### config.mk
export PLATFORM = ihp-sg13g2
export DESIGN_NAME = inst_mem_pipe
export DESIGN_NICKNAME = d
export VERILOG_FILES = /design/src/rtl/mips_pkg.sv /design/src/rtl/imem_rsp_fifo.sv /design/src/rtl/inst_mem_pipe.sv
export SDC_FILE = /design/constraint.sdc
export NUM_CORES = 1
export LEC_CHECK = 0
export ABC_CLOCK_PERIOD_IN_PS = 3200
export BUFFER_PORTS_ARGS = -buffer_cell sg13g2_buf_2
export CAP_MARGIN = 20
export CORE_MARGIN = 20
export CORE_UTILIZATION = 55
export DETAILED_ROUTE_END_ITERATION = 16
export GPL_ROUTABILITY_DRIVEN = 0
export PLACE_DENSITY = 0.82
export SETUP_SLACK_MARGIN = 0.02
export SKIP_CTS_REPAIR_TIMING = 1
export SLEW_MARGIN = 20
export SYNTH_ARGS = -nofsm -noshare
export SYNTH_HDL_FRONTEND = slang
export SYNTH_SLANG_ARGS = --single-unit
### constraint.sdc
create_clock -name clk -period 3.2 [get_ports clk]
set_input_delay 0.32 -clock clk [delete_from_list [all_inputs] [get_ports clk]]
set_output_delay 0.32 -clock clk [all_outputs]
set_load 0.02 [all_outputs]
### src/rtl/mips_pkg.sv
// Shared types for the MIPS fetch path: instruction-memory response bundle
// and the canonical NOP word returned on faulting fetches.
package mips_pkg;

    localparam logic [31:0] NOP_INST  = 32'h0000_0000;
    localparam int          RSP_DEPTH = 2;

    typedef struct packed {
        logic [31:0] inst;
        logic [31:0] addr;
        logic        fault;
    } imem_rsp_t;

endpackage

### src/rtl/imem_rsp_fifo.sv
// Two-entry response buffer between the instruction memory and fetch;
// lets the core stall fetch without losing or overwriting responses.
module imem_rsp_fifo
    import mips_pkg::*;
(
    input  logic       clk,
    input  logic       rst,
    input  logic       push,
    input  imem_rsp_t  push_data,
    input  logic       pop,
    output imem_rsp_t  pop_data,
    output logic [1:0] count
);

    imem_rsp_t  r_ent [RSP_DEPTH];
    logic       r_wr;
    logic       r_rd;
    logic [1:0] r_count;

    logic w_push;
    logic w_pop;

    // Guards keep a full buffer from being overwritten and an empty one from underflowing
    assign w_push = push && (r_count != 2'd2);
    assign w_pop  = pop  && (r_count != 2'd0);

    always_ff @(posedge clk) begin
        if (rst) begin
            r_wr    <= 1'b0;
            r_rd    <= 1'b0;
            r_count <= 2'd0;
        end else begin
            if (w_push) begin
                r_wr <= ~r_wr;
            end
            if (w_pop) begin
                r_rd <= ~r_rd;
            end
            case ({w_push, w_pop})
                2'b10:   r_count <= r_count + 2'd1;
                2'b01:   r_count <= r_count - 2'd1;
                default: r_count <= r_count;
            endcase
        end
    end

    always_ff @(posedge clk) begin
        if (!rst && w_push) begin
            r_ent[r_wr] <= push_data;
        end
    end

    assign pop_data = (r_count != 2'd0) ? r_ent[r_rd] : '0;
    assign count    = r_count;

endmodule

### src/rtl/inst_mem_pipe.sv
// Instruction memory with run-time program port and a buffered valid/ready
// fetch interface; misaligned or out-of-range fetches return FAULT_INST.
module inst_mem_pipe
    import mips_pkg::*;
#(
    parameter int                DEPTH      = 32,
    parameter int                DATA_W     = 32,
    parameter int                ADDR_W     = 32,
    parameter logic [DATA_W-1:0] FAULT_INST = DATA_W'(NOP_INST)
) (
    input  logic                     clk,
    input  logic                     rst,
    input  logic                     req_valid,
    output logic                     req_ready,
    input  logic [ADDR_W-1:0]        req_addr,
    output logic                     rsp_valid,
    input  logic                     rsp_ready,
    output logic [DATA_W-1:0]        rsp_inst,
    output logic [ADDR_W-1:0]        rsp_addr,
    output logic                     rsp_fault,
    input  logic                     prog_we,
    input  logic [$clog2(DEPTH)-1:0] prog_addr,
    input  logic [DATA_W-1:0]        prog_data
);

    localparam int AW = $clog2(DEPTH);

    logic [DATA_W-1:0] r_mem [DEPTH];

    logic [AW-1:0]     w_idx;
    logic [ADDR_W-1:0] w_hi;
    logic              w_fault;
    logic [DATA_W-1:0] w_inst;
    logic [1:0]        w_count;
    logic              w_push;
    logic              w_pop;
    imem_rsp_t         w_push_data;
    imem_rsp_t         w_pop_data;

    assign w_idx   = req_addr[AW+1:2];
    assign w_hi    = req_addr >> (AW + 2);
    assign w_fault = (req_addr[1:0] != 2'b00) || (w_hi != '0);

    // Read sampled at the same edge as a program write, so a colliding fetch sees the old word
    assign w_inst = w_fault ? FAULT_INST : r_mem[w_idx];

    always_ff @(posedge clk) begin
        if (prog_we && !rst) begin
            r_mem[prog_addr] <= prog_data;
        end
    end

    // Ready depends only on registered occupancy, never on rsp_ready
    assign req_ready = (w_count < 2'd2);
    assign rsp_valid = (w_count != 2'd0);
    assign w_push    = req_valid && req_ready;
    assign w_pop     = rsp_valid && rsp_ready;

    always_comb begin
        w_push_data       = '0;
        w_push_data.inst  = 32'(w_inst);
        w_push_data.addr  = 32'(req_addr);
        w_push_data.fault = w_fault;
    end

    imem_rsp_fifo u_fifo (
        .clk       (clk),
        .rst       (rst),
        .push      (w_push),
        .push_data (w_push_data),
        .pop       (w_pop),
        .pop_data  (w_pop_data),
        .count     (w_count)
    );

    assign rsp_inst  = DATA_W'(w_pop_data.inst);
    assign rsp_addr  = ADDR_W'(w_pop_data.addr);
    assign rsp_fault = w_pop_data.fault;

endmodule
---- After elaboration in Yosys (flattened, before gate mapping) ----
Memory sizes are Yosys's and may differ from the RTL's. A register that Yosys moved wholly into a read port is not among the register bits.
Cells that the tools add are included.
storage, ports and cells
  bits in registers ....................... 4
  bits in latches ......................... 0
  memory bits (writable) .................. 1,154
  ROM bits ................................ 0
  bits of input ports ..................... 74
  output and inout bits ................... 67
  memories ................................ 2
memory list
  memory        depth  width  read ports  clocked after Yosys merged registers in  wr ports  line                 text
  r_mem         32     32     1           0                                        1         inst_mem_pipe.sv:28  logic [DATA_W-1:0] r_mem [DEPTH];
  u_fifo.r_ent  2      65     1           1                                        1         imem_rsp_fifo.sv:15  imem_rsp_t r_ent [RSP_DEPTH];
cells by class
  add/sub/neg operators ................... 2
  multipliers ............................. 0
  div/mod/pow operators ................... 0
  order comparisons ....................... 1
  eq/ne operators ......................... 3
  shift operators ......................... 0
  mux-type cells .......................... 9
  bitwise operators ....................... 2
  reductions and logical operators ........ 12
operators with widths
  operator                                                               number
  65-bit 2-to-1 mux                                                      1
  32-bit 2-to-1 mux                                                      1
  32-bit nonzero test                                                    1
  1-bit logical AND                                                      6
  1-bit 2-to-1 mux                                                       6
  2-bit nonzero test                                                     3
  2-bit one-hot mux with 2 select lines                                  1
  2-bit by 1-bit adder with 2-bit output, second input constant          1
  2-bit by 1-bit equality test with 1-bit output, second input constant  1
  2-bit equality test, second input constant                             1
  2-bit < comparator, second input constant                              1
  2-bit inequality test, second input constant                           1
  1-bit inverter                                                         2
  2-bit by 1-bit subtractor with 2-bit output, second input constant     1
  1-bit zero test                                                        1
  1-bit logical OR                                                       1

---- Logic depth before layout (Yosys ltp) ----
  depth in word-level cells ............... 6
  gate-level depth with buffers ........... 10
  mapped depth without buffers ............ 6

---- Cells and area by module ----
A second synthesis with hierarchy kept.
second synthesis, totals
  cells, all modules ...................... 3,678
  area total of the unflattened synthesis .. 99,051.4 µm²
by module, submodules not included
  module         instances  cells each  area each (µm²)
  inst_mem_pipe  1          3,151       87,482.8
  imem_rsp_fifo  1          527         11,568.6

---- Worst setup path before layout ----
OpenSTA, ideal clock, no wires.
  path type ............................... input-to-reg
  start point ............................. input req_addr[4]
  end point ............................... memory u_fifo.r_ent[1][41] in the netlist's numbering
  arrival ................................. 1,265 ps
  required time ........................... 3,078 ps
  slack ................................... 1,813 ps
  cell stages on the path ................. 8
  path through ............................ buf_8 -> buf_8 -> buf_4 -> mux4_1 -> mux2_1 -> a221oi_1 -> or4_1 -> o21ai_1
between the ends
  longest elaborated chain between the ends .. 2
RTL lines
  item                line                 text
  start: declaration  inst_mem_pipe.sv:15  input logic [ADDR_W-1:0] req_addr,
  memory 32 x 32 bit  -
  32-bit 2-to-1 mux   inst_mem_pipe.sv:45  assign w_inst = w_fault ? FAULT_INST : r_mem[w_idx];
  end: declaration    imem_rsp_fifo.sv:15
Every way passes these cells.

---- Final worst setup path ----
  start point ............................. register u_fifo.r_count[1] (netlist: u_fifo.count[1])
  end point ............................... output rsp_addr[18]
between the ends
  longest elaborated chain between the ends .. 2
RTL lines
  item                      line                 text
  start: declaration        imem_rsp_fifo.sv:18  logic [1:0] r_count;
  start signal: assignment  imem_rsp_fifo.sv:40  2'b10: r_count <= r_count + 2'd1;
  start signal: assignment  imem_rsp_fifo.sv:41  2'b01: r_count <= r_count - 2'd1;
  start signal: assignment  imem_rsp_fifo.sv:42  default: r_count <= r_count;
  2-bit nonzero test        imem_rsp_fifo.sv:53  assign pop_data = (r_count != 2'd0) ? r_ent[r_rd] : '0;
  65-bit 2-to-1 mux         imem_rsp_fifo.sv:53
  end: declaration          inst_mem_pipe.sv:19  output logic [ADDR_W-1:0] rsp_addr,
Every way passes these cells.

==> impl_metrics.yaml <==
run:
  maxCapViolCount: 0
worst_setup_path:
  max_stage_delay_ns: 0.24
  rrSetupSlack_ns: 1.49
  cpMaxStageDelayCell: "buf_1"
  crit_path_start_kind: "register"
  critPathTopFamily: "buffers and inverters"
  regToRegStartpoint: "u_fifo.count[1]$_SDFFE_PP0P_"
  cp_common_cell: "buf_1"
  critPathCaptureType: "output pin"
  worstPathArrival_ns: 1.83
  critPathKind: "reg2out"
  crit_start: "u_fifo.count[1]$_SDFFE_PP0P_"
  ff2ff_path_depth: 8
  path_cells: "nor2_1 -> buf_1 -> buf_1 -> buf_1 -> buf_1 -> a21oi_1 -> buf_2"
  path_depth: 7
  cp_num_buf_inv: 5
  crit_required_ns: 2.88
  crit_fanout: 8
  reg2reg_to: "u_fifo.r_ent[1][32]$_DFFE_PP_"
  crit_end: "rsp_addr[18]"
yosys:
  yosysMostFrequentCell: "mux2_1"
  ys_ff_latch: 1159
  yosysWarnings: 1
  yosysSeqAreaShare_pct: 57.2
  syn_inst: 3756
  synth_area_sq_um: 99300
  synth_comb_area_leader: "multiplexers"
  synth_xor_area_share_pct: 0.0292
  ys_top_cells_by_count: "mux2_1 (1,166), dfrbpq_1 (1,159), mux4_1 (233)"
  synthTopCellsByArea: "dfrbpq_1 (57%), mux2_1 (21%), mux4_1 (8.9%)"
  yosysUniqueCellTypes: 34
  synth_ff_type: "dfrbpq_1"
  synth.top_cell.area_share_pct: 57.2
  synth_simple_gate_area_share_pct: 3.98
  muxShareOfSynthArea_pct: 30.2
  synth_compound_area_share_pct: 2.96
  synth_area_per_cell_sq_um: 26.4
  yosysTopAreaCell: "dfrbpq_1"
drt:
  first_pass_iters: 5
  viasPerCell: 6.28
  drc_errors: 0
  routed_wl_um: 201000
  metal4WireLength_um: 7170
  wl_metal3_um: 93200
  vias: 33600
  ant_nets: 0
  drt_iter0_markers: 2039
  wl_per_cell_um: 37.5
  wl_metal2_um: 100000
final_layout:
  layout.nets: 5417
  fin_util_pct: 65.6
  drive_gt1_share_pct: 8.05
  fillers: 7499
  area.sequential_sq_um: 56800
  antennaDiodeCount: 0
  multi_input_area_sq_um: 37000
  syn_to_final_growth_pct: 17.7
timing:
  finalSetupViolCount: 0
  fin_ws_ns: 1.05
  fin_skew_ns: 0.00925
  hold_violations: 0
  drv_slew: 0
  fmax_ghz: 0.464
  fin_crit_ns: 2.15
  min_period_over_period_pct: 67.3
  worstMarginPinSlew_ns: 0.897
  tns_ns: 0
  drv_fanout: 1
  hold_slack_ns: 0.0879
  slew_headroom_pct: 64.2
  rsz0062_at_grt: "no"
cts:
  cts_tree: "built"
  clockBufferDepth: 4
  cts_root_buffer: "buf_16"
  cts_buffers: 194
  clock_sinks: 1159
  insertion_delay_ns: 0.41
  htree_levels: 5
  clkTransAtPathRegs_ns: 0.02
global_routing:
  track_usage_pct: 11.7
  grt_max_degree: 17
  grt-ovfl-total: 0
  grt_pass1_wl_um: 292000
  grt_pass1_vias: 35400
  antenna_found_initial: 0
floorplan:
  die_h_um: 465
  die_w_um: 465
  tap_cells: 0
  ioPinCount: 141
  rows: 111
  dieArea_sq_um: 216000
  start_util_pct: 55.7
  core_sq_um: 178000
power_and_ir_drop:
  total_power_mw: 39.9
  leakagePower_nw: 4740
  vdd_drop_max_uv: 19100
  power_density_nw_per_um2: 341
min_path:
  hold_class: "in2reg"
placed_design:
  port_buffers: 140
  dpl_worst_slack_ns: 0.691
  place_hpwl_um: 147000
outcome:
  failed_checks: "fanout limit"
  status: "finished, violations left"
[area by class of cell]
| class | instances | share of cell area (%) |
|---|---|---|
| flip-flops and latches | 1159 | 48.5 |
| multi-input cells | 2157 | 31.6 |
| clock buffers | 209 | 8.11 |
| tie cells | 1159 | 7.19 |
| repair buffers | 662 | 4.50 |
| inverters | 10 | 0.0543 |
| clock inverters | 1 | 0.00465 |
[layer usage]
| metal | vias to the layer above | global-route usage, % | part of all wire [%] |
|---|---|---|---|
| Metal3 | 823 | 19.7 | 46 |
| Metal1 | 16800 | - | - |
| Metal4 | 14 | 0.516 | 3.6 |
| Metal5 | - | 0 | 0.027 |
| Metal2 | 16000 | 27.5 | 50 |
[metrics by stage]
step                      cells  cell area (sq um)
after detailed placement   5147             107000
after CTS                  5357             117000
final                      5357             117000
after global routing       5357             117000
after floorplan            4914             108000
after global placement     5147             107000
[layout by cell type, fill, tap and decap left out]
| master | netlist | layout |
|---|---|---|
| buf_16 | 4 | 209 |
| xor2_1 | 2 | 2 |
| nand2b_1 | 124 | 124 |
| or4_1 | 12 | 12 |
| nor4_1 | 9 | 9 |
| or3_1 | 2 | 2 |
| and2_1 | 26 | 26 |
| nor2_2 | 1 | 1 |
| nor2b_2 | 2 | 2 |
| inv_1 | 5 | 6 |
| buf_4 | 85 | 7 |
| nor3_1 | 6 | 6 |
| nor4_2 | 1 | 1 |
| a21o_1 | 12 | 12 |
| or2_1 | 32 | 32 |
| a22oi_1 | 6 | 6 |
| a21oi_1 | 100 | 100 |
| mux4_1 | 233 | 233 |
| nand3_1 | 11 | 11 |
| nand3b_1 | 3 | 3 |
| buf_2 | 73 | 199 |
| nor2b_1 | 13 | 13 |
| nand2_2 | 4 | 4 |
| dfrbpq_1 | 1159 | 1159 |
| nor2_1 | 52 | 52 |
| o21ai_1 | 143 | 143 |
| buf_1 | 174 | 453 |
| mux2_1 | 1166 | 1166 |
| tiehi | 1 | 1159 |
| a221oi_1 | 36 | 36 |
| inv_2 | 5 | 5 |
| nand4_1 | 13 | 13 |
| nand2_1 | 148 | 148 |
| buf_8 | 93 | 3 |
[logic make-up after synthesis]
logic type | after synthesis
muxes | 1399
DFF | 1159
buffers and inverters | 439
AOI/OAI and AO/OA | 297
and+or+nand+nor | 459
xor gates and xnor gates | 2
other | 1
[state kept, by name, indices dropped and copies added (netlist names), named ones only]
register / flops
u_fifo.count: 2
r_mem: 1024
u_fifo.r_wr: 1
u_fifo.r_ent: 130
u_fifo.r_rd: 1
[worst reg2reg max path: cells and delay by family (launching register included)]
family,cells,stage delay [ns]
buffers and inverters,4,0.71
DFF,1,0.19
muxes,1,0.22
and+or+nand+nor,3,0.47
[report_power, final]
part	total [mW]	switching [mW]	internal, mW
Combinational	2.97	1.24	1.74
Sequential	22.8	0.686	22.2
Clock	14.1	4.57	9.50
[worst min-delay path by stage]
stage | slack [ns] | to | startpoint | cells after the start
after floorplan | 0.26 | u_fifo.r_ent[1][63]$_DFFE_PP_ | u_fifo.r_ent[1][63]$_DFFE_PP_ | 2
after global placement | 0.27 | u_fifo.r_ent[1][44]$_DFFE_PP_ | u_fifo.r_ent[1][44]$_DFFE_PP_ | 2
after detailed placement | 0.28 | u_fifo.r_ent[0][50]$_DFFE_PP_ | u_fifo.r_ent[0][50]$_DFFE_PP_ | 2
after CTS | -0.01 | u_fifo.count[0]$_SDFFE_PP0P_ | rst | 2
after global routing | 0.006 | u_fifo.count[0]$_SDFFE_PP0P_ | rst | 2
final | 0.09 | u_fifo.count[0]$_SDFFE_PP0P_ | rst | 2
Note: power is estimated with default switching activity, not from simulation.
